Note: the PDK is modified. The flow below ran on IHP SG13G2 with a modified .lib file, in which the cells' delays, pin capacitances and power were randomly rescaled. The results are therefore not those of the original IHP SG13G2. The other PDK files (.lef, .gds, wire RC) are unchanged.

## src/rtl/seg_scan_ctrl.sv

```systemverilog
// seg_scan_ctrl: double-buffered 8-digit 7-segment scan controller.
// Optional macro SEG_LZ_BLANK_EN enables leading-zero blanking.
module seg_scan_ctrl #(
  parameter int unsigned SCAN_DIV = 50000
) (
  input  logic       clk,
  input  logic       rst,
  input  logic       wr_valid,
  output logic       wr_ready,
  input  logic [2:0] wr_digit,
  input  logic [3:0] wr_value,
  input  logic       commit,
  output logic       commit_done,
  output logic [7:0] display,
  output logic [7:0] segment
);

  typedef enum logic {GAP, ON} state_t;

  localparam logic [19:0] LAST = 20'(SCAN_DIV - 1);

  logic [3:0]  shadow [8];
  logic [3:0]  active [8];
  logic        pending;
  state_t      state;
  logic [2:0]  idx;
  logic [19:0] cnt;
  logic        wr_fire;
  logic        boundary;
  logic [3:0]  shown;
  logic [7:0]  seg_nxt;

  function automatic logic [7:0] enc(input logic [3:0] v);
    case (v)
      4'd0:    enc = ~8'h3F;
      4'd1:    enc = ~8'h06;
      4'd2:    enc = ~8'h5B;
      4'd3:    enc = ~8'h4F;
      4'd4:    enc = ~8'h66;
      4'd5:    enc = ~8'h6D;
      4'd6:    enc = ~8'h7D;
      4'd7:    enc = ~8'h27;
      4'd8:    enc = ~8'h7F;
      4'd9:    enc = ~8'h6F;
      default: enc = 8'hFF;
    endcase
  endfunction

  assign wr_ready = !pending;
  assign wr_fire  = wr_valid && wr_ready;
  // Last ON cycle of digit 7 with a commit waiting: the frame swap point.
  assign boundary = (state == ON) && (cnt == LAST)
                 && (idx == 3'd7) && pending;

  // Producers fill the shadow frame; it is never scanned directly.
  always_ff @(posedge clk or posedge rst) begin
    if (rst) begin
      for (int i = 0; i < 8; i++) shadow[i] <= 4'd10;
    end else if (wr_fire) begin
      shadow[wr_digit] <= wr_value;
    end
  end

`ifdef SEG_LZ_BLANK_EN
  logic zb_above;

  // Value to show for the current digit, with leading zeros blanked.
  always_comb begin
    shown    = active[idx];
    zb_above = 1'b1;
    for (int k = 7; k >= 1; k--) begin
      if (3'(k) == idx && active[k] == 4'd0 && zb_above)
        shown = 4'd15;
      zb_above = zb_above
              && (active[k] == 4'd0 || active[k] > 4'd9);
    end
  end
`else
  // Value to show for the current digit, exactly as written.
  always_comb begin
    shown = active[idx];
  end
`endif

  // Segment pattern for the digit about to be lit.
  always_comb begin
    seg_nxt = enc(shown);
  end

  // Scan FSM, commit handshake and active-frame swap.
  always_ff @(posedge clk or posedge rst) begin
    if (rst) begin
      state       <= GAP;
      idx         <= 3'd0;
      cnt         <= 20'd0;
      display     <= 8'hFF;
      segment     <= 8'hFF;
      pending     <= 1'b0;
      commit_done <= 1'b0;
      for (int i = 0; i < 8; i++) active[i] <= 4'd10;
    end else begin
      commit_done <= boundary;
      if (boundary)
        pending <= 1'b0;
      else if (commit)
        pending <= 1'b1;
      if (boundary)
        active <= shadow;
      case (state)
        GAP: begin
          state   <= ON;
          cnt     <= 20'd1;
          display <= ~(8'b1 << idx);
          segment <= seg_nxt;
        end
        ON: begin
          if (cnt == LAST) begin
            state   <= GAP;
            cnt     <= 20'd0;
            idx     <= idx + 3'd1;
            display <= 8'hFF;
          end else begin
            cnt <= cnt + 20'd1;
          end
        end
        default: state <= GAP;
      endcase
    end
  end

endmodule

```

## config.mk

```make
export PLATFORM = ihp-sg13g2
export DESIGN_NAME = seg_scan_ctrl
export DESIGN_NICKNAME = d
export VERILOG_FILES = /design/src/rtl/seg_scan_ctrl.sv
export SDC_FILE = /design/constraint.sdc
export NUM_CORES = 1
export LEC_CHECK = 0
export BUFFER_PORTS_ARGS = -buffer_cell sg13g2_buf_2
export CAP_MARGIN = 20
export CORE_UTILIZATION = 65
export CTS_BUF_LIST = sg13g2_buf_4 sg13g2_buf_8
export CTS_CLUSTER_DIAMETER = 50
export DETAILED_ROUTE_END_ITERATION = 6
export GPL_TIMING_DRIVEN = 0
export LIB_FILES = /design/modified/sg13g2_stdcell_typ_1p20V_25C.lib
export PLACE_DENSITY = 0.95
export SLEW_MARGIN = 20
export SYNTH_ARGS = -nofsm -noshare
export SYNTH_HDL_FRONTEND = slang
export SYNTH_SLANG_ARGS = --single-unit
```

## constraint.sdc

```tcl
create_clock -name clk -period 6.03 [get_ports clk]
set_clock_uncertainty 0.05 [all_clocks]
set_input_delay 0.3015 -clock clk [delete_from_list [all_inputs] [get_ports clk]]
set_output_delay 0.3015 -clock clk [all_outputs]
set_load 0.05 [all_outputs]
```

## ihp-sg13g2_excerpts/config.mk

```make
# Some lines of ihp-sg13g2/config.mk
# The design's config.mk overrides what is set with ?=.
export DONT_USE_CELLS += \
sg13g2_lgcp_1 \
sg13g2_sighold \
sg13g2_slgcp_1 \
sg13g2_dfrbp_2
export CORE_MARGIN ?= 17.5
export PLACE_DENSITY ?= 0.65
export MIN_ROUTING_LAYER    ?= Metal2
export MAX_ROUTING_LAYER    ?= Metal5
```

## ihp-sg13g2_excerpts/tech.lef

```lef
# Some lines of ihp-sg13g2/lef/sg13g2_tech.lef
LAYER Metal1
  TYPE ROUTING ;
  DIRECTION HORIZONTAL ;
  PITCH 0.42 ;
  WIDTH 0.16 ;
END Metal1
LAYER Metal2
  TYPE ROUTING ;
  DIRECTION VERTICAL ;
  PITCH 0.48 ;
  WIDTH 0.20 ;
END Metal2
LAYER Metal3
  TYPE ROUTING ;
  DIRECTION HORIZONTAL ;
  PITCH 0.42 ;
  WIDTH 0.20 ;
END Metal3
LAYER Metal4
  TYPE ROUTING ;
  DIRECTION VERTICAL ;
  PITCH 0.48 ;
  WIDTH 0.20 ;
END Metal4
LAYER Metal5
  TYPE ROUTING ;
  DIRECTION HORIZONTAL ;
  PITCH 0.42 ;
  WIDTH 0.20 ;
END Metal5
# Some lines of ihp-sg13g2/lef/sg13g2_stdcell.lef
SITE CoreSite
  CLASS CORE ;
  SIZE 0.48 BY 3.78 ;
END CoreSite
```

## ihp-sg13g2_excerpts/setRC.tcl

```tcl
# Some lines of ihp-sg13g2/setRC.tcl
# kohm/um and pF/um, for estimates until the routed wires are extracted.
set_layer_rc -layer Metal2 -resistance 2.53519E-03 -capacitance 1.69121E-04
set_layer_rc -layer Metal3 -resistance 1.54329E-03 -capacitance 1.82832E-04
set_layer_rc -layer Metal4 -resistance 6.31424E-04 -capacitance 1.66454E-04
set_layer_rc -layer Metal5 -resistance 6.84051E-04 -capacitance 8.57431E-05
set_wire_rc -signal -resistance 2.07259E-03 -capacitance 1.73072E-04
set_wire_rc -clock -resistance 2.48603E-03 -capacitance 1.44812E-04
```

## ihp-sg13g2_excerpts/modified/cells.lib

```liberty
/* modified .lib: these are not the original PDK's values */
/* An excerpt, not the whole library; the values are the modified ones that the flow read. Cells:
   for some kinds of gate, the type with the most total area after synthesis of the first run. It
   also covers part of the worst setup path after layout of the first run. Some of that path's arcs
   have their delay table, with only the index points near the path's slews and loads. Where several
   tables fit an arc's edges, the slowest sets its delay; tables that set no delay on this path are
   left out. The other tables are samples, cut to their first index points. Everything else is left
   out. */
/* /design/modified/sg13g2_stdcell_typ_1p20V_25C.lib (modified) */
library (sg13g2_stdcell_typ_1p20V_25C) {
  delay_model : table_lookup;
  capacitive_load_unit (1,pf);
  leakage_power_unit : "1pW";
  time_unit : "1ns";
  voltage_unit : "1V";
  input_threshold_pct_fall : 50;
  input_threshold_pct_rise : 50;
  nom_voltage : 1.2;
  output_threshold_pct_fall : 50;
  output_threshold_pct_rise : 50;
  slew_lower_threshold_pct_fall : 20;
  slew_lower_threshold_pct_rise : 20;
  slew_upper_threshold_pct_fall : 80;
  slew_upper_threshold_pct_rise : 80;
  power_lut_template (POWER_7x7ds1) {
    variable_1 : input_transition_time;
    variable_2 : total_output_net_capacitance;
  }
  lu_table_template (TIMING_DELAY_7x7ds1) {
    variable_1 : input_net_transition;
    variable_2 : total_output_net_capacitance;
  }
  power_lut_template (passive_POWER_7x1ds1) {
    variable_1 : input_transition_time;
  }
  cell (sg13g2_a21oi_1) {
    area : 9.072;
    cell_leakage_power : 244.981;
    pin (Y) {
      direction : "output";
      function : "!((A1*A2)+B1)";
      timing () {
        related_pin : "A1";
        timing_sense : negative_unate;
        timing_type : combinational;
        cell_rise (TIMING_DELAY_7x7ds1) {
          index_1 ("0.0186, 0.0966, 0.174");
          index_2 ("0.001, 0.0234, 0.039");
          values ( \
            "0.0492557, 0.187638, 0.282173", \
            "0.0762802, 0.22172, 0.3167", \
            "0.0910734, 0.250375, 0.346563" \
          );
        }
      }
    }
    pin (A1) {
      direction : "input";
      capacitance : 0.0029235;
      rise_capacitance : 0.00289634;
      fall_capacitance : 0.00295066;
    }
    pin (A2) {
      direction : "input";
      capacitance : 0.00295801;
      rise_capacitance : 0.00300295;
      fall_capacitance : 0.00291307;
    }
    pin (B1) {
      direction : "input";
      capacitance : 0.00279194;
      rise_capacitance : 0.00286034;
      fall_capacitance : 0.00272356;
    }
  }
  cell (sg13g2_and2_1) {
    area : 9.072;
    cell_leakage_power : 348.153;
    pin (X) {
      direction : "output";
      function : "(A*B)";
      timing () {
        related_pin : "A";
        timing_sense : positive_unate;
        timing_type : combinational;
        cell_rise (TIMING_DELAY_7x7ds1) {
          index_1 ("0.0186, 0.0966, 0.174");
          index_2 ("0.001, 0.0234");
          values ( \
            "0.0510491, 0.104013", \
            "0.0758351, 0.129549", \
            "0.0921005, 0.14645" \
          );
        }
      }
    }
    pin (A) {
      direction : "input";
      capacitance : 0.00320363;
      rise_capacitance : 0.00320591;
      fall_capacitance : 0.00320133;
    }
    pin (B) {
      direction : "input";
      capacitance : 0.00319551;
      rise_capacitance : 0.00326277;
      fall_capacitance : 0.00312825;
    }
  }
  cell (sg13g2_buf_16) {
    area : 45.36;
    cell_leakage_power : 1828.71;
    pin (X) {
      direction : "output";
      function : "A";
    }
    pin (A) {
      direction : "input";
      capacitance : 0.0185844;
      rise_capacitance : 0.018896;
      fall_capacitance : 0.0182728;
    }
  }
  cell (sg13g2_buf_8) {
    area : 23.5872;
    pin (X) {
      direction : "output";
      function : "A";
      timing () {
        related_pin : "A";
        timing_sense : positive_unate;
        timing_type : combinational;
        cell_rise (TIMING_DELAY_7x7ds1) {
          index_1 ("0.0186, 0.0966");
          index_2 ("0.001, 0.1872");
          values ( \
            "0.045255, 0.104256", \
            "0.0758796, 0.135833" \
          );
        }
      }
    }
    pin (A) {
      direction : "input";
      capacitance : 0.0093367;
      rise_capacitance : 0.00949265;
      fall_capacitance : 0.00918076;
    }
  }
  cell (sg13g2_dfrbpq_1) {
    area : 48.9888;
    cell_leakage_power : 811.72;
    pin (Q) {
      direction : "output";
      function : "IQ";
      timing () {
        related_pin : "CLK";
        timing_sense : non_unate;
        timing_type : rising_edge;
        cell_fall (TIMING_DELAY_7x7ds1) {
          index_1 ("0.0186, 0.0966");
          index_2 ("0.0234, 0.039");
          values ( \
            "0.217483, 0.25348", \
            "0.256727, 0.292867" \
          );
        }
      }
    }
    pin (CLK) {
      direction : "input";
      capacitance : 0.00354519;
      rise_capacitance : 0.00380077;
      fall_capacitance : 0.00324701;
      internal_power () {
        rise_power (passive_POWER_7x1ds1) {
          index_1 ("0.0186, 0.0966, 0.174");
          values ( \
            "0.00927931, 0.00895482, 0.008977" \
          );
        }
      }
    }
    pin (D) {
      direction : "input";
      capacitance : 0.00181711;
      rise_capacitance : 0.0018042;
      fall_capacitance : 0.00183004;
    }
    pin (RESET_B) {
      direction : "input";
      capacitance : 0.00651092;
      rise_capacitance : 0.00652364;
      fall_capacitance : 0.00650033;
    }
    ff (IQ,IQN) {
      clear : "RESET_B'";
      clocked_on : "CLK";
      next_state : "D";
    }
  }
  cell (sg13g2_inv_1) {
    area : 5.4432;
    cell_leakage_power : 87.5744;
    pin (Y) {
      direction : "output";
      function : "!(A)";
      timing () {
        related_pin : "A";
        timing_sense : negative_unate;
        timing_type : combinational;
        cell_rise (TIMING_DELAY_7x7ds1) {
          index_1 ("0.0186, 0.0966, 0.174");
          index_2 ("0.001, 0.0234");
          values ( \
            "0.0158348, 0.0653706", \
            "0.0306717, 0.0980818", \
            "0.0380837, 0.123993" \
          );
        }
      }
    }
    pin (A) {
      direction : "input";
      capacitance : 0.00338359;
      rise_capacitance : 0.00344466;
      fall_capacitance : 0.00332254;
    }
  }
  cell (sg13g2_mux2_1) {
    area : 18.144;
    cell_leakage_power : 453.264;
    pin (X) {
      direction : "output";
      function : "(!S*A0)+(S*A1)";
      timing () {
        related_pin : "S";
        timing_sense : negative_unate;
        timing_type : combinational;
        when : "(A0 * !A1)";
        cell_fall (TIMING_DELAY_7x7ds1) {
          index_1 ("0.174, 0.3294");
          index_2 ("0.001, 0.0234, 0.039");
          values ( \
            "0.197131, 0.264336, 0.301462", \
            "0.228258, 0.295558, 0.332582" \
          );
        }
      }
      internal_power () {
        related_pin : "S";
        rise_power (POWER_7x7ds1) {
          index_1 ("0.0186, 0.0966");
          index_2 ("0.001, 0.0234, 0.039");
          values ( \
            "0.00635374, 0.00662016, 0.00663941", \
            "0.0062898, 0.00654271, 0.00658359" \
          );
        }
      }
    }
    pin (A0) {
      direction : "input";
      capacitance : 0.00272494;
      rise_capacitance : 0.00276655;
      fall_capacitance : 0.00268332;
    }
    pin (A1) {
      direction : "input";
      capacitance : 0.00282692;
      rise_capacitance : 0.00286836;
      fall_capacitance : 0.00278547;
    }
    pin (S) {
      direction : "input";
      capacitance : 0.0049493;
      rise_capacitance : 0.00499466;
      fall_capacitance : 0.00490395;
    }
  }
  cell (sg13g2_nand2_1) {
    area : 7.2576;
    cell_leakage_power : 175.49;
    pin (Y) {
      direction : "output";
      function : "!(A*B)";
    }
    pin (A) {
      direction : "input";
      capacitance : 0.00253962;
      rise_capacitance : 0.00257632;
      fall_capacitance : 0.00250291;
    }
    pin (B) {
      direction : "input";
      capacitance : 0.00262075;
      rise_capacitance : 0.00272451;
      fall_capacitance : 0.00251698;
    }
  }
  cell (sg13g2_nand3_1) {
    area : 9.072;
    pin (Y) {
      direction : "output";
      function : "!(A*B*C)";
      timing () {
        related_pin : "C";
        timing_sense : negative_unate;
        timing_type : combinational;
        cell_fall (TIMING_DELAY_7x7ds1) {
          index_1 ("0.0966, 0.174, 0.3294");
          index_2 ("0.001, 0.0234");
          values ( \
            "0.0737747, 0.199149", \
            "0.0889012, 0.222663", \
            "0.109692, 0.262932" \
          );
        }
      }
    }
    pin (A) {
      direction : "input";
      capacitance : 0.0025342;
      rise_capacitance : 0.00256585;
      fall_capacitance : 0.00250254;
    }
    pin (B) {
      direction : "input";
      capacitance : 0.00264835;
      rise_capacitance : 0.00274112;
      fall_capacitance : 0.00255558;
    }
    pin (C) {
      direction : "input";
      capacitance : 0.00262167;
      rise_capacitance : 0.00272822;
      fall_capacitance : 0.00251512;
    }
  }
  cell (sg13g2_nor2_1) {
    area : 7.2576;
    cell_leakage_power : 160.872;
    pin (Y) {
      direction : "output";
      function : "!(A+B)";
      internal_power () {
        related_pin : "B";
        rise_power (POWER_7x7ds1) {
          index_1 ("0.0186, 0.0966, 0.174");
          index_2 ("0.001, 0.0234");
          values ( \
            "0.00107351, 0.00127431", \
            "0.00103342, 0.00115258", \
            "0.00110748, 0.00114194" \
          );
        }
      }
    }
    pin (A) {
      direction : "input";
      capacitance : 0.00258458;
      rise_capacitance : 0.00256035;
      fall_capacitance : 0.0026088;
    }
    pin (B) {
      direction : "input";
      capacitance : 0.0024812;
      rise_capacitance : 0.00254385;
      fall_capacitance : 0.00241854;
    }
  }
  cell (sg13g2_nor4_2) {
    area : 21.7728;
    pin (Y) {
      direction : "output";
      function : "!(A+B+C+D)";
      timing () {
        related_pin : "A";
        timing_sense : negative_unate;
        timing_type : combinational;
        cell_rise (TIMING_DELAY_7x7ds1) {
          index_1 ("0.0966, 0.174");
          index_2 ("0.001, 0.0468");
          values ( \
            "0.14076, 0.424484", \
            "0.157913, 0.444604" \
          );
        }
      }
    }
    pin (A) {
      direction : "input";
      capacitance : 0.00489505;
      rise_capacitance : 0.0048385;
      fall_capacitance : 0.00495159;
    }
    pin (B) {
      direction : "input";
      capacitance : 0.00485959;
      rise_capacitance : 0.00484484;
      fall_capacitance : 0.00487432;
    }
    pin (C) {
      direction : "input";
      capacitance : 0.00482125;
      rise_capacitance : 0.00484513;
      fall_capacitance : 0.00479737;
    }
    pin (D) {
      direction : "input";
      capacitance : 0.00470387;
      rise_capacitance : 0.00486088;
      fall_capacitance : 0.00454687;
    }
  }
  cell (sg13g2_o21ai_1) {
    area : 9.072;
    cell_leakage_power : 253.28;
    pin (Y) {
      direction : "output";
      function : "!((A1+A2)*B1)";
      timing () {
        related_pin : "A1";
        timing_sense : negative_unate;
        timing_type : combinational;
        cell_rise (TIMING_DELAY_7x7ds1) {
          index_1 ("0.0186, 0.0966, 0.174");
          index_2 ("0.001, 0.0234, 0.039");
          values ( \
            "0.0668415, 0.223627, 0.330984", \
            "0.0953483, 0.256032, 0.363672", \
            "0.113884, 0.283765, 0.391799" \
          );
        }
      }
    }
    pin (A1) {
      direction : "input";
      capacitance : 0.00306811;
      rise_capacitance : 0.0031524;
      fall_capacitance : 0.00298382;
    }
    pin (A2) {
      direction : "input";
      capacitance : 0.00303995;
      rise_capacitance : 0.00321006;
      fall_capacitance : 0.00286983;
    }
    pin (B1) {
      direction : "input";
      capacitance : 0.00292076;
      rise_capacitance : 0.00300265;
      fall_capacitance : 0.00283887;
    }
  }
  cell (sg13g2_or4_1) {
    area : 14.5152;
    cell_leakage_power : 328.889;
    pin (X) {
      direction : "output";
      function : "(A+B+C+D)";
      timing () {
        related_pin : "A";
        timing_sense : positive_unate;
        timing_type : combinational;
        cell_rise (TIMING_DELAY_7x7ds1) {
          index_1 ("0.0186, 0.0966");
          index_2 ("0.001, 0.0234");
          values ( \
            "0.0547155, 0.111125", \
            "0.0896103, 0.145896" \
          );
        }
      }
    }
    pin (A) {
      direction : "input";
      capacitance : 0.00339008;
      rise_capacitance : 0.00340734;
      fall_capacitance : 0.00337283;
    }
    pin (B) {
      direction : "input";
      capacitance : 0.00327127;
      rise_capacitance : 0.00331725;
      fall_capacitance : 0.0032253;
    }
    pin (C) {
      direction : "input";
      capacitance : 0.00322835;
      rise_capacitance : 0.00329513;
      fall_capacitance : 0.00316158;
    }
    pin (D) {
      direction : "input";
      capacitance : 0.0031208;
      rise_capacitance : 0.00325741;
      fall_capacitance : 0.00298419;
    }
  }
  cell (sg13g2_tiehi) {
    area : 7.2576;
    cell_leakage_power : 156.778;
    pin (L_HI) {
      direction : "output";
      function : "1";
    }
  }
  cell (sg13g2_xnor2_1) {
    area : 14.5152;
    cell_leakage_power : 397.325;
    pin (Y) {
      direction : "output";
      function : "!(A^B)";
      timing () {
        related_pin : "A";
        timing_sense : non_unate;
        timing_type : combinational;
        cell_rise (TIMING_DELAY_7x7ds1) {
          index_1 ("0.0186, 0.0966");
          index_2 ("0.001, 0.0234");
          values ( \
            "0.0462367, 0.158453", \
            "0.0696471, 0.185796" \
          );
        }
      }
    }
    pin (A) {
      direction : "input";
      capacitance : 0.00640884;
      rise_capacitance : 0.00644668;
      fall_capacitance : 0.006371;
    }
    pin (B) {
      direction : "input";
      capacitance : 0.00580067;
      rise_capacitance : 0.00582496;
      fall_capacitance : 0.00577639;
    }
  }
}
```

The following results are with the modified .lib, not the original.
Cells and area after synthesis of the first run, for the excerpt's cell types --
Instances and area:
- dfrbpq_1 | number 105, area of all instances 5143.8 um^2
- mux2_1 | number 61, area of all instances 1106.8 um^2
- nor2_1 | number 52, area of all instances 377.4 um^2
- nand2_1 | number 31, area of all instances 225.0 um^2
- a21oi_1 | number 24, area of all instances 217.7 um^2
- xnor2_1 | number 13, area of all instances 188.7 um^2
- o21ai_1 | number 18, area of all instances 163.3 um^2
- buf_16 | number 3, area of all instances 136.1 um^2
- inv_1 | number 24, area of all instances 130.6 um^2
- nand3_1 | number 7, area of all instances 63.5 um^2
- and2_1 | number 5, area of all instances 45.4 um^2
- nor4_2 | number 2, area of all instances 43.5 um^2
- or4_1 | number 2, area of all instances 29.0 um^2
- buf_8 | number 1, area of all instances 23.6 um^2
- tiehi | number 1, area of all instances 7.3 um^2
- types not in the excerpt (18) | number 74, area of all instances 838.2 um^2
- all cells | number 423, area of all instances 8739.9 um^2

Worst setup path after layout of the first run, arc by arc --
Extracted parasitics: loads include the wires, and delays are computed at the effective capacitance, not at the whole load.
Launch: path kind register to register, clock arrival at the launching flip-flop 0.2773 ns
Arc by arc:
- dfrbpq_1 | timing arc CLK -> Q, edge in and out rise -> fall, wire delay to the input 0.0000 ns, input slew 0.0292 ns, output load 0.0242 pF, cell delay 0.2245 ns
- nor4_2 | timing arc B -> Y, edge in and out fall -> rise, wire delay to the input 0.0002 ns, input slew 0.0831 ns, output load 0.0040 pF, cell delay 0.1498 ns
- nand4_1 | timing arc C -> Y, edge in and out rise -> fall, wire delay to the input 0.0000 ns, input slew 0.1049 ns, output load 0.0106 pF, cell delay 0.1647 ns
- nor4_2 | timing arc A -> Y, edge in and out fall -> rise, wire delay to the input 0.0001 ns, input slew 0.1334 ns, output load 0.0156 pF, cell delay 0.2396 ns
- nand3_1 | timing arc C -> Y, edge in and out rise -> fall, wire delay to the input 0.0002 ns, input slew 0.2075 ns, output load 0.0130 pF, cell delay 0.1671 ns
- nor2_2 | timing arc A -> Y, edge in and out fall -> rise, wire delay to the input 0.0001 ns, input slew 0.1237 ns, output load 0.0127 pF, cell delay 0.1109 ns
- buf_8 | timing arc A -> X, edge in and out rise -> rise, wire delay to the input 0.0002 ns, input slew 0.0833 ns, output load 0.0781 pF, cell delay 0.0949 ns
- buf_16 | timing arc A -> X, edge in and out rise -> rise, wire delay to the input 0.0011 ns, input slew 0.0423 ns, output load 0.0224 pF, cell delay 0.0580 ns
- buf_1 | timing arc A -> X, edge in and out rise -> rise, wire delay to the input 0.0002 ns, input slew 0.0167 ns, output load 0.0621 pF, cell delay 0.1797 ns
- mux2_1 | timing arc S -> X, edge in and out rise -> fall, wire delay to the input 0.0010 ns, input slew 0.2082 ns, output load 0.0041 pF, cell delay 0.2133 ns
End of the path: data arrival time 1.8831 ns, data required time 6.1367 ns, path slack 4.2536 ns

The following results are with the modified .lib, not the original.
==> qor.json, run 1 <==
{
  "setup_path": {
    "path_class": "register to register",
    "worst_ep_arrival_time_ns": 1.88,
    "critical_path.max_fanout": 8,
    "worst_setup_path_end_kind": "register",
    "cp.required_ns": 6.14,
    "startpoint_type": "register"
  },
  "hold_path": {
    "hp-class": "primary input to register"
  },
  "floorplanning": {
    "coreArea_um2": 13100,
    "floorplan.die_area_um2": 22800,
    "vertical_extent_of_the_die_um": 151,
    "io_pins": 29,
    "tap_cells": 0,
    "floorplan.initialDensity": 0.666,
    "die_width_um": 151,
    "rows": 30
  },
  "yosys": {
    "synthesized_area_um2": 8740,
    "yosys_warnings": 2,
    "post_synth.cell_area_avg_um2": 20.7,
    "synth.net_count": 434,
    "synth_sequential_area_ratio": 0.589,
    "synth-seq-cells": 105,
    "synthCells": 423,
    "synth_cell_type_count": 33
  },
  "global_route": {
    "gr-usage-all-layers": 0.0895,
    "initial_antenna_violation_count": 0,
    "number_of_global_route_vias_before_repair": 3415,
    "grt_start_max_net_pins": 17,
    "grt-ovfl-total": 0,
    "grt_pass1_wl_mm": 22.5
  },
  "detailed_routing": {
    "detail_route.wirelength_mm": 13.9,
    "length_of_routed_wiring_on_metal2_mm": 8.06,
    "routedWlPerCell_um": 27.8,
    "antenna_violating_nets_post_route": 0,
    "drt_iter0_markers": 247,
    "route.metal4.wl_um": 417,
    "route.detailed.vias_per_inst": 6.55,
    "routed-via-count": 3281,
    "drc": 0,
    "routed-wl-metal3_mm": 5.44,
    "detailedRoute.firstPassIterationCount": 4
  },
  "outcome": {
    "failed_checks": "fanout limit",
    "status": "finished with violations"
  },
  "placed_design": {
    "placed_cells_incl_taps": 477,
    "placement.io_buffers": 23,
    "gp_routability_congestion": 0.474,
    "hpwl_mm": 10.6
  },
  "sta": {
    "slew_headroom": 0.773,
    "post-route-period-util": 0.295,
    "worstMarginPinSlew_ns": 0.570,
    "hold_viol": 0,
    "min_period_ns": 1.78,
    "number_of_max_fanout_violations_in_the_final_report": 1,
    "fin_setup_tns_ns": 0,
    "grt_setup_unrepaired": "no",
    "report.final.setup_viol": 0,
    "timing.final.max_slew_violations": 0,
    "clock.fmax_ghz": 0.563
  },
  "power": {
    "vdd.ir_drop.worst_mv": 1.98,
    "powerDensity_nw_per_um2": 118,
    "total_power_uw": 1140,
    "leakage_uw": 0.644
  },
  "final_layout": {
    "layout-drive-gt1-share": 0.106,
    "layout.nets": 507,
    "layout.core_utilization": 0.732,
    "final_common_cell": "sg13g2_dfrbpq_1",
    "mostFrequentLayoutCells": "sg13g2_dfrbpq_1, sg13g2_mux2_1, sg13g2_nor2_1",
    "final_cell_count_no_fill": 501,
    "antenna-diode-count": 0,
    "area_growth_pct": 9.88
  },
  "clock_network": {
    "cts_made_buffers": 17,
    "htree_num_levels": 4,
    "cts.path.max_buffers": 2,
    "cts.clk_slew.worst_paths_ns": 0.03,
    "clkLatencyLatePin_ns": 0.28,
    "cts_tree": "built",
    "cts-hold-fix-buffers": 0,
    "cts.root.buffer_cell": "sg13g2_buf_4",
    "postCtsSetupRepairBufs": 0,
    "post_cts_resized": 0,
    "cts.sinks": 105
  },
  "flow_run": {
    "cap_viol_max_count": 0
  }
}
[final cells by class]
| class | count | area [µm²] |
|---|---|---|
| Timing Repair Buffer | 54 | 434 |
| Fill cell | 537 | 3510 |
| Inverter | 24 | 131 |
| Buffer | 22 | 298 |
| Clock inverter | 7 | 38.1 |
| Sequential cell | 105 | 5140 |
| Multi-Input combinational cell | 271 | 3160 |
| Tie cell | 1 | 7.26 |
| Clock buffer | 17 | 392 |
[flip-flops by register name, summed over array words and instances, names as in the netlist]
signal	count
segment	7
state	1
shadow	32
display	8
active	32
idx	3
commit_done	1
cnt	20
pending	1
[cells in the mapped netlist (all sizes together)]
library cell | number | share of area
a21oi | 24 | 0.025
mux4 | 2 | 0.0087
nand2 | 31 | 0.026
nand3 | 7 | 0.0073
or4 | 2 | 0.0033
nor4 | 3 | 0.0062
nor2 | 53 | 0.044
tiehi | 1 | 0.00083
dfrbpq | 105 | 0.59
a221oi | 3 | 0.0050
o21ai | 18 | 0.019
and4 | 2 | 0.0033
or2 | 3 | 0.0031
nand3b | 1 | 0.0015
and3 | 3 | 0.0044
inv | 24 | 0.015
nand4 | 8 | 0.010
and2 | 5 | 0.0052
nor3 | 7 | 0.0089
xor2 | 9 | 0.015
buf | 22 | 0.034
nor2b | 4 | 0.0042
nand2b | 8 | 0.0083
mux2 | 61 | 0.13
or3 | 2 | 0.0029
a22oi | 2 | 0.0025
xnor2 | 13 | 0.022
[metrics by stage]
step	hold WS, ns	worst slack (ns)	area, µm²
3_5_place_dp	0.234	4.27	9170
2_1_floorplan	0.218	3.67	8740
4_1_cts	0.130	4.26	9600
6_report	0.142	4.25	9600
3_3_place_gp	0.228	3.24	8950
5_1_grt	0.130	4.13	9600
[power breakdown]
part / internal, µW / switching (µW)
sequential: 791 / 1.48
combinational: 3.59 / 16.2
clock: 138 / 185
total: 933 / 202
[layer usage]
layer,GRT usage,vias to the layer above,part of all wire
Metal5,0,-,0.00093
Metal2,0.247,1540,0.58
Metal1,-,1668,-
Metal3,0.123,71,0.39
Metal4,0.00244,2,0.030
[critical path, cell delays in order, from the launching register on]
cell	delay (ns)
sg13g2_dfrbpq_1	0.22
sg13g2_nor4_2	0.15
sg13g2_nand4_1	0.16
sg13g2_nor4_2	0.24
sg13g2_nand3_1	0.17
sg13g2_nor2_2	0.11
sg13g2_buf_8	0.09
sg13g2_buf_16	0.06
sg13g2_buf_1	0.18
sg13g2_mux2_1	0.21
[final timing paths]
path,start,to,slack (ns),cells after the start
worst max-delay path,cnt[10]$_DFF_PP0_,active[21]$_DFFE_PP1P_,4.25,9
worst min-delay path,commit,pending$_DFFE_PP0P_,0.14,3
worst max register to register,cnt[10]$_DFF_PP0_,active[21]$_DFFE_PP1P_,4.25,9
worst min register to register,segment[4]$_DFFE_PP1N_,segment[4]$_DFFE_PP1N_,0.24,2
max in group asynchronous,rst,cnt[0]$_DFF_PP0_,5.08,5
min in group asynchronous,rst,segment[4]$_DFFE_PP1N_,0.33,3
[logic make-up (layout without fill, tap and decap cells)]
kind of cell,Yosys count,in the layout,share of synthesized area
simple gates,139,139,0.139
flops,105,105,0.589
mux,63,63,0.135
compound gates,47,47,0.0511
buf+inv,46,124,0.0490
xor+xnor,22,22,0.0365
other cells,1,1,0.000830
Note: power is estimated with default switching activity, not from simulation.
==> inputs of run 2 (changes only) <==
CORE_UTILIZATION = 61   (was 65)
PLACE_DENSITY = 0.92   (was 0.95)
clock period = 1.9 ns   (was 6.03 ns; I/O delays follow)
The following results are with the modified .lib, not the original.
==> run 2 against run 1 <==
The flow still finishes with violations (fanout limit). Critical path depth unchanged. Hold slack worse by 0.12 ns. Maximum frequency down 2.4%. Global-route usage down 0.43 points. Sequential power rose to 3.2 times the previous value. Critical path type unchanged. Highest routed layer is now Metal4.
==> qor.json, run 2 (synthesis results as in run 1) <==
{
  "floorplanning": {
    "coreArea": {"value": 13900, "unit": "µm²", "change": "was 13100 µm²"},
    "io_pins": {"value": 29, "change": "unchanged"},
    "rows": {"value": 31, "change": "was 30"},
    "floorplan.die_area": {"value": 23900, "unit": "µm²", "change": "was 22800 µm²"},
    "die_width": {"value": 155, "unit": "µm", "change": "was 151 µm"},
    "vertical_extent_of_the_die": {"value": 155, "unit": "µm", "change": "was 151 µm"},
    "floorplan.initialDensity": {"value": 0.627, "change": "was 0.666"},
    "tap_cells": {"value": 0, "change": "unchanged"}
  },
  "placed_design": {
    "place_area": {"value": 9180, "unit": "µm²", "change": "was 9170 µm²"},
    "gp_routability_congestion": {"value": 0.493, "change": "was 0.474"},
    "hpwl": {"value": 10.8, "unit": "mm", "change": "was 10.6 mm"},
    "placement.io_buffers": {"value": 23, "change": "unchanged"}
  },
  "sta": {
    "min_period": {"value": 1.82, "unit": "ns", "change": "was 1.78 ns"},
    "slew_headroom": {"value": 0.769, "change": "was 0.773"},
    "clock.fmax": {"value": 0.550, "unit": "GHz", "change": "was 0.563 GHz"},
    "timing.final.max_slew_violations": {"value": 0, "change": "unchanged"},
    "post-route-period-util": {"value": 0.958, "change": "was 0.295"},
    "worstMarginPinSlew": {"value": 0.578, "unit": "ns", "change": "was 0.570 ns"},
    "report.final.setup_viol": {"value": 0, "change": "unchanged"},
    "hold_viol": {"value": 0, "change": "unchanged"},
    "number_of_max_fanout_violations_in_the_final_report": {"value": 1, "change": "unchanged"}
  },
  "global_route": {
    "grt-ovfl-total": {"value": 0, "change": "unchanged"},
    "gr-usage-all-layers": {"value": 0.0852, "change": "was 0.0895"},
    "grt_start_max_net_pins": {"value": 17, "change": "unchanged"},
    "initial_antenna_violation_count": {"value": 0, "change": "unchanged"},
    "number_of_global_route_vias_before_repair": {"value": 3482, "change": "was 3415"},
    "grt_pass1_wl": {"value": 23.1, "unit": "mm", "change": "was 22.5 mm"}
  },
  "final_layout": {
    "area_growth": {"value": 10.5, "unit": "%", "change": "was 9.88%"},
    "area.sequential": {"value": 5140, "unit": "µm²", "change": "unchanged"},
    "total_area_of_multi_input_combinational_cells": {"value": 3160, "unit": "µm²", "change": "about the same"},
    "antenna-diode-count": {"value": 0, "change": "unchanged"},
    "layout.nets": {"value": 511, "change": "was 507"},
    "layout-drive-gt1-share": {"value": 0.115, "change": "was 0.106"},
    "largestRegisters": {"value": "active x32, shadow x32, cnt x20", "change": "unchanged"},
    "mostFrequentLayoutCells": {"value": "sg13g2_dfrbpq_1, sg13g2_mux2_1, sg13g2_nor2_1", "change": "unchanged"},
    "layout.core_utilization": {"value": 0.693, "change": "was 0.732"},
    "fillers": {"value": 585, "change": "was 537"},
    "postLayoutCellArea": {"value": 9660, "unit": "µm²", "change": "was 9600 µm²"},
    "final_common_cell": {"value": "sg13g2_dfrbpq_1", "change": "unchanged"}
  },
  "power": {
    "leakage": {"value": 0.781, "unit": "µW", "change": "was 0.644 µW"},
    "powerDensity": {"value": 375, "unit": "nW/µm²", "change": "was 118 nW/µm²"},
    "vdd.ir_drop.worst": {"value": 7.94, "unit": "mV", "change": "was 1.98 mV"},
    "internal_power": {"value": 2960, "unit": "µW", "change": "was 933 µW"},
    "seq_power_share": {"value": 0.694, "change": "was 0.698"},
    "clkPwrFrac": {"value": 0.288, "change": "was 0.285"},
    "sw_frac_of_total": {"value": 0.182, "change": "was 0.178"},
    "power_frac_comb": {"value": 0.018, "change": "about the same"},
    "total_power": {"value": 3620, "unit": "µW", "change": "was 1140 µW"},
    "power.net_switching": {"value": 661, "unit": "µW", "change": "was 202 µW"}
  },
  "setup_path": {
    "startpoint_type": {"value": "register", "change": "unchanged"},
    "crit-reg2reg-capture": {"value": "active[16]$_DFFE_PP0P_", "change": "was active[21]$_DFFE_PP1P_"},
    "critical_path.max_fanout": {"value": 8, "change": "unchanged"},
    "timing.reg2reg.setup_slack": {"value": 0.08, "unit": "ns", "change": "was 4.25 ns"},
    "crit_slowest_cell": {"value": "sg13g2_nor4_2", "change": "unchanged"},
    "rr_startpoint": {"value": "cnt[4]$_DFF_PP0_", "change": "was cnt[10]$_DFF_PP0_"},
    "timing.critical_path.max_delay_family": {"value": "simple AND/OR/NAND/NOR gates", "change": "unchanged"},
    "critical_path.cell_chain": {"value": "nor4_2, nand4_1, nor4_2, nand3_1, nor2_2, buf_8, buf_16, buf_1, mux2_1", "change": "unchanged"},
    "path_class": {"value": "register to register", "change": "unchanged"},
    "worst_setup_path_end_kind": {"value": "register", "change": "unchanged"},
    "worst_ep_arrival_time": {"value": 1.92, "unit": "ns", "change": "was 1.88 ns"},
    "cp.required": {"value": 2.00, "unit": "ns", "change": "was 6.14 ns"},
    "timing.critical_path.slowest_cell_delay": {"value": 0.26, "unit": "ns", "change": "was 0.24 ns"},
    "timing.critical_path.buf_inv": {"value": 3, "change": "unchanged"},
    "worst_path_most_repeated_cell": {"value": "sg13g2_nor4_2", "change": "unchanged"},
    "worstRegToRegCells": {"value": 9, "change": "unchanged"}
  },
  "detailed_routing": {
    "routed-via-count": {"value": 3326, "change": "was 3281"},
    "detail_route.wirelength": {"value": 14.4, "unit": "mm", "change": "was 13.9 mm"},
    "drt_iter0_markers": {"value": 256, "change": "was 247"},
    "routedWlPerCell": {"value": 28.5, "unit": "µm", "change": "was 27.8 µm"},
    "antenna_violating_nets_post_route": {"value": 0, "change": "unchanged"},
    "detailedRoute.firstPassIterationCount": {"value": 4, "change": "unchanged"},
    "route.detailed.vias_per_inst": {"value": 6.59, "change": "was 6.55"},
    "drc": {"value": 0, "change": "unchanged"}
  },
  "flow_run": {
    "cap_viol_max_count": {"value": 0, "change": "unchanged"}
  },
  "clock_network": {
    "htree_num_levels": {"value": 4, "change": "unchanged"},
    "cts_tree": {"value": "built", "change": "unchanged"},
    "cts_made_buffers": {"value": 17, "change": "unchanged"},
    "cts.path.max_buffers": {"value": 2, "change": "unchanged"},
    "cts.clk_slew.worst_paths": {"value": 0.03, "unit": "ns", "change": "about the same"},
    "cts.sinks": {"value": 105, "change": "unchanged"},
    "cts.root.buffer_cell": {"value": "sg13g2_buf_4", "change": "unchanged"},
    "clkLatencyLatePin": {"value": 0.28, "unit": "ns", "change": "about the same"}
  },
  "outcome": {
    "failed_checks": {"value": "fanout limit", "change": "unchanged"},
    "status": {"value": "finished with violations", "change": "unchanged"}
  },
  "hold_path": {
    "min_delay_worst_endpoint": {"value": "shadow[23]$_DFFE_PP1P_", "change": "was pending$_DFFE_PP0P_"},
    "min-delay-start": {"value": "wr_value[3]", "change": "was commit"},
    "hp-class": {"value": "primary input to register", "change": "unchanged"},
    "hold-path-cell-count": {"value": 2, "change": "was 3"}
  }
}
-- run 2: layout make-up --
type / instances / share of cell area
inverter: 24 / 0.0137
buffer: 22 / 0.0308
tie: 1 / 0.000751
sequential: 105 / 0.532
clock buffer: 17 / 0.0406
multi-input combinational: 271 / 0.328
timing repair buffer: 58 / 0.0503
clock inverter: 7 / 0.00394
-- run 2: worst max-delay path by stage --
stage / start / slack, ns / to / depth (start not counted)
after floorplan: cnt[4]$_DFF_PP0_ / 0.52 / active[12]$_DFFE_PP0P_ / 8
after CTS: cnt[4]$_DFF_PP0_ / 0.02 / active[5]$_DFFE_PP1P_ / 9
final: cnt[4]$_DFF_PP0_ / 0.08 / active[16]$_DFFE_PP0P_ / 9
after global routing: cnt[10]$_DFF_PP0_ / -0.008 / active[16]$_DFFE_PP0P_ / 9
after detailed placement: cnt[4]$_DFF_PP0_ / 0.04 / active[5]$_DFFE_PP1P_ / 9
after global placement: rst / 0.35 / shadow[5]$_DFFE_PP1P_ / 2
-- run 2: metrics by stage --
stage                TNS, ns  hold slack [ns]  std cells  worst slack [ns]
floorplan                  0            0.147        423             0.519
global placement           0            0.231        446             0.348
detailed placement         0            0.232        478            0.0379
CTS                        0           0.0116        504            0.0209
global route        -0.00760          0.00543        505          -0.00760
finish                     0           0.0256        505            0.0805
-- run 2: power groups by stage --
| stage | clock network [µW] | registers, µW | logic, µW |
|---|---|---|---|
| after detailed placement | 0 | 2540 | 63.1 |
| after global routing | 1140 | 2510 | 71.1 |
| after floorplan | 0 | 2540 | 39.6 |
| final | 1040 | 2520 | 65.0 |
| after CTS | 1060 | 2510 | 64.9 |
| after global placement | 0 | 2540 | 51.4 |
-- run 2: repair_timing --
action                                 4_1_cts  5_1_grt
endpoints found under the hold margin        9        0
hold buffers                                 2        0
setup buffers                                0        1
setup endpoints to repair                    0       30
gates resized for setup                      0        4
-- run 2: routing by layer --
layer | vias to the layer above | wire length [µm] | GRT usage | share of wire
Metal2 | 1552 | 7970 | 0.230 | 0.55
Metal1 | 1677 | - | - | -
Metal5 | - | 0 | 0 | 0
Metal3 | 97 | 5720 | 0.121 | 0.40
Metal4 | 0 | 714 | 0.00325 | 0.050
==> inputs of run 3 (changes only) <==
ABC_AREA = 1   (was unset)
CAP_MARGIN = unset   (was 20)
PLACE_DENSITY = 0.93   (was 0.92)
TNS_END_PERCENT = 100   (was unset)
The following results are with the modified .lib, not the original.
==> run 3 against run 2 <==
Clock power barely moved. The run still ends with fanout limit unresolved. Register-to-register slack gained 0.12 ns. Highest routed layer unchanged. Area after synthesis fell by 2.8%. Flip-flop and latch count unchanged.
==> qor.json, run 3 <==
{
  "flow_run": {
    "cap_viol_max_count": {"value": 0, "change": "unchanged"}
  },
  "detailed_routing": {
    "antenna_violating_nets_post_route": {"value": 0, "change": "unchanged"},
    "routedWlPerCell": {"value": 25.1, "unit": "µm", "change": "was 28.5 µm"},
    "routed-via-count": {"value": 3657, "change": "was 3326"},
    "drc": {"value": 0, "change": "unchanged"},
    "detailedRoute.firstPassIterationCount": {"value": 4, "change": "unchanged"},
    "detail_route.wirelength": {"value": 14.2, "unit": "mm", "change": "was 14.4 mm"},
    "route.detailed.vias_per_inst": {"value": 6.46, "change": "was 6.59"},
    "drt_iter0_markers": {"value": 270, "change": "was 256"}
  },
  "setup_path": {
    "timing.reg2reg.setup_slack": {"value": 0.20, "unit": "ns", "change": "was 0.08 ns"},
    "path_class": {"value": "register to register", "change": "unchanged"},
    "worst_setup_path_end_kind": {"value": "register", "change": "unchanged"},
    "cp.required": {"value": 2.00, "unit": "ns", "change": "about the same"},
    "critical_path.cell_chain": {"value": "nand3_1, nor3_2, nand4_1, buf_4, nor2b_2, nand4_1, nor3_2, nand3_1, nand2_1, nor2b_2", "change": "was nor4_2, nand4_1, nor4_2, nand3_1, nor2_2, buf_8, buf_16, buf_1, mux2_1"},
    "crit-reg2reg-capture": {"value": "cnt[19]$_DFF_PP0_", "change": "was active[16]$_DFFE_PP0P_"},
    "critical_path.max_fanout": {"value": 5, "change": "was 8"},
    "startpoint_type": {"value": "register", "change": "unchanged"},
    "worstRegToRegCells": {"value": 10, "change": "was 9"},
    "rr_startpoint": {"value": "cnt[0]$_DFF_PP0_", "change": "was cnt[4]$_DFF_PP0_"},
    "timing.critical_path.slowest_cell_delay": {"value": 0.21, "unit": "ns", "change": "was 0.26 ns"},
    "worst_ep_arrival_time": {"value": 1.80, "unit": "ns", "change": "was 1.92 ns"},
    "crit_slowest_cell": {"value": "sg13g2_dfrbpq_1", "change": "was sg13g2_nor4_2"}
  },
  "yosys": {
    "synth.net_count": {"value": 498, "change": "was 434"},
    "synth.top_cells.by_count": {"value": "sg13g2_dfrbpq_1, sg13g2_nand2_1, sg13g2_inv_1", "change": "was sg13g2_dfrbpq_1, sg13g2_mux2_1, sg13g2_nor2_1"},
    "synth-seq-cells": {"value": 105, "change": "unchanged"},
    "yosys_warnings": {"value": 2, "change": "unchanged"},
    "synthCells": {"value": 487, "change": "was 423"},
    "synth_cell_type_count": {"value": 24, "change": "was 33"},
    "post_synth.cell_area_avg": {"value": 17.4, "unit": "µm²", "change": "was 20.7 µm²"},
    "proportion_of_netlist_area_held_by_the_largest_area_contributor": {"value": 0.606, "change": "was 0.589"},
    "post_synth_main_area_contributors": {"value": "sg13g2_dfrbpq_1, sg13g2_nand2_1, sg13g2_o21ai_1", "change": "was sg13g2_dfrbpq_1, sg13g2_mux2_1, sg13g2_nor2_1"},
    "yosys_most_used_dff": {"value": "sg13g2_dfrbpq_1", "change": "unchanged"},
    "synthesized_area": {"value": 8500, "unit": "µm²", "change": "was 8740 µm²"},
    "synth_sequential_area_ratio": {"value": 0.606, "change": "was 0.589"},
    "synth_top_cell_by_area": {"value": "sg13g2_dfrbpq_1", "change": "unchanged"},
    "synthMostInstantiatedCell": {"value": "sg13g2_dfrbpq_1", "change": "unchanged"}
  },
  "hold_path": {
    "hold-path-cell-count": {"value": 2, "change": "unchanged"},
    "min_delay_worst_endpoint": {"value": "shadow[25]$_DFFE_PP1P_", "change": "was shadow[23]$_DFFE_PP1P_"},
    "hp-class": {"value": "primary input to register", "change": "unchanged"},
    "min-delay-start": {"value": "wr_value[1]", "change": "was wr_value[3]"}
  },
  "sta": {
    "hold_viol": {"value": 0, "change": "unchanged"},
    "min_period": {"value": 1.70, "unit": "ns", "change": "was 1.82 ns"},
    "number_of_max_fanout_violations_in_the_final_report": {"value": 1, "change": "unchanged"},
    "fin_setup_tns": {"value": 0, "unit": "ns", "change": "unchanged"},
    "slew_headroom": {"value": 0.877, "change": "was 0.769"},
    "worstMarginPinSlew": {"value": 0.308, "unit": "ns", "change": "was 0.578 ns"},
    "timing.final.max_slew_violations": {"value": 0, "change": "unchanged"},
    "report.final.setup_viol": {"value": 0, "change": "unchanged"},
    "grt_setup_unrepaired": "no",
    "post-route-period-util": {"value": 0.892, "change": "was 0.958"},
    "clock.fmax": {"value": 0.590, "unit": "GHz", "change": "was 0.550 GHz"}
  },
  "clock_network": {
    "htree_num_levels": {"value": 4, "change": "unchanged"},
    "cts.sinks": {"value": 105, "change": "unchanged"},
    "clkLatencyLatePin": {"value": 0.28, "unit": "ns", "change": "about the same"},
    "cts.clk_slew.worst_paths": {"value": 0.03, "unit": "ns", "change": "about the same"},
    "cts_tree": {"value": "built", "change": "unchanged"},
    "post_cts_resized": {"value": 0, "change": "unchanged"},
    "cts.path.max_buffers": {"value": 2, "change": "unchanged"},
    "cts_made_buffers": {"value": 17, "change": "unchanged"},
    "cts.root.buffer_cell": {"value": "sg13g2_buf_4", "change": "unchanged"}
  },
  "floorplanning": {
    "tap_cells": {"value": 0, "change": "unchanged"},
    "vertical_extent_of_the_die": {"value": 153, "unit": "µm", "change": "was 155 µm"},
    "coreArea": {"value": 13300, "unit": "µm²", "change": "was 13900 µm²"},
    "rows": {"value": 30, "change": "was 31"},
    "die_width": {"value": 153, "unit": "µm", "change": "was 155 µm"},
    "io_pins": {"value": 29, "change": "unchanged"},
    "floorplan.initialDensity": {"value": 0.637, "change": "was 0.627"},
    "floorplan.die_area": {"value": 23400, "unit": "µm²", "change": "was 23900 µm²"}
  },
  "global_route": {
    "grt_start_max_net_pins": {"value": 17, "change": "unchanged"},
    "initial_antenna_violation_count": {"value": 0, "change": "unchanged"},
    "number_of_global_route_vias_before_repair": {"value": 3582, "change": "was 3482"},
    "grt-ovfl-total": {"value": 0, "change": "unchanged"},
    "gr-usage-all-layers": {"value": 0.0844, "change": "was 0.0852"},
    "grt_pass1_wl": {"value": 22.8, "unit": "mm", "change": "was 23.1 mm"}
  },
  "placed_design": {
    "hpwl": {"value": 10.3, "unit": "mm", "change": "was 10.8 mm"},
    "placed_cells_incl_taps": {"value": 539, "change": "was 478"},
    "gp_routability_congestion": {"value": 0.503, "change": "was 0.493"},
    "placement.io_buffers": {"value": 25, "change": "was 23"}
  },
  "outcome": {
    "failed_checks": {"value": "fanout limit", "change": "unchanged"},
    "status": {"value": "finished with violations", "change": "unchanged"}
  },
  "power": {
    "vdd.ir_drop.worst": {"value": 3.38, "unit": "mV", "change": "was 7.94 mV"},
    "powerDensity": {"value": 390, "unit": "nW/µm²", "change": "was 375 nW/µm²"},
    "leakage": {"value": 0.706, "unit": "µW", "change": "was 0.781 µW"}
  },
  "final_layout": {
    "layout.nets": {"value": 572, "change": "was 511"},
    "fillers": {"value": 581, "change": "was 585"},
    "area_growth": {"value": 10.6, "unit": "%", "change": "was 10.5%"},
    "final_common_cell": {"value": "sg13g2_dfrbpq_1", "change": "unchanged"},
    "final_cell_count_no_fill": {"value": 566, "change": "was 505"},
    "layout-drive-gt1-share": {"value": 0.0883, "change": "was 0.115"},
    "mostFrequentLayoutCells": {"value": "sg13g2_dfrbpq_1, sg13g2_nand2_1, sg13g2_inv_1", "change": "was sg13g2_dfrbpq_1, sg13g2_mux2_1, sg13g2_nor2_1"},
    "antenna-diode-count": {"value": 0, "change": "unchanged"},
    "largestRegisters": {"value": "active x32, shadow x32, cnt x20", "change": "unchanged"}
  }
}
## run 3: cell types whose count changed after synthesis, moves of 4 or more
cell / delta
sg13g2_a21oi_1: -13
sg13g2_and2_1: -5
sg13g2_buf_1: +7
sg13g2_buf_2: -4
sg13g2_inv_1: +43
sg13g2_mux2_1: -31
sg13g2_nand2_1: +55
sg13g2_nand2b_1: +7
sg13g2_nand3_1: +18
sg13g2_nor2_1: -29
sg13g2_o21ai_1: +48
sg13g2_xnor2_1: -11
sg13g2_xor2_1: -8
## run 3: kinds of logic (layout without fill, tap and decap cells)
logic type | after synthesis | after routing | share of synthesized area
buffers and inverters | 88 | 167 | 0.0609
XOR/XNOR | 3 | 3 | 0.00513
AND/OR/NAND/NOR | 180 | 180 | 0.177
AO/OA/AOI/OAI | 80 | 80 | 0.0867
flip-flops | 105 | 105 | 0.606
multiplexers | 30 | 30 | 0.0641
other | 1 | 1 | 0.000854
## run 3: how the worst max path moves through the flow
stage                                start                end  cells after the start
final                     cnt[0]$_DFF_PP0_  cnt[19]$_DFF_PP0_                     10
after global routing      cnt[0]$_DFF_PP0_  cnt[19]$_DFF_PP0_                     10
after CTS                 cnt[0]$_DFF_PP0_  cnt[19]$_DFF_PP0_                      9
after detailed placement  cnt[0]$_DFF_PP0_  cnt[19]$_DFF_PP0_                      9
after global placement    cnt[0]$_DFF_PP0_  cnt[19]$_DFF_PP0_                      9
after floorplan           cnt[0]$_DFF_PP0_  cnt[19]$_DFF_PP0_                      9
## run 3: cell type report
class                           instances  area (µm²)  share of cell area
Clock buffer                           17         392              0.0417
Sequential cell                       105        5140               0.547
Multi-Input combinational cell        293        2830               0.301
Timing Repair Buffer                   55         470              0.0500
Inverter                               67         367              0.0390
Buffer                                 21         152              0.0162
Tie cell                                1        7.26            0.000772
Clock inverter                          7        38.1             0.00405
## run 3: what timing repair did
action,in CTS,in global routing
setup buffers,0,1
endpoints found under the setup margin,0,1
hold buffers,2,0
endpoints found under the hold margin,6,0
## run 3: routing by layer
layer	GRT usage	up-vias	routed length (µm)
Metal2	0.232	1706	7740
Metal3	0.120	131	5700
Metal1	-	1820	-
Metal4	0	0	747
Metal5	0	-	0
## run 3: report_power, final
part / switching [µW] / internal (µW) / total [µW]
clock: 613 / 438 / 1050
combinational: 59.6 / 14.7 / 74.4
sequential: 10.5 / 2530 / 2540
## run 3: through the flow
step	area [µm²]	worst slack, ns	hold WS, ns	total power, µW	util
after floorplan	8500	0.497	0.170	2600	-
after global placement	8720	0.302	0.222	2620	0.654
after detailed placement	8920	0.176	0.227	2630	0.669
after CTS	9380	0.152	0.0237	3670	0.704
after global routing	9400	0.0582	0.0192	3770	0.705
final	9400	0.205	0.0384	3660	0.705
## run 3: critical path: cells and delay by family, from the launching register on
family,cells,cell delay [ns]
flops,1,0.21
buf+inv,1,0.09
simple gates,9,1.22
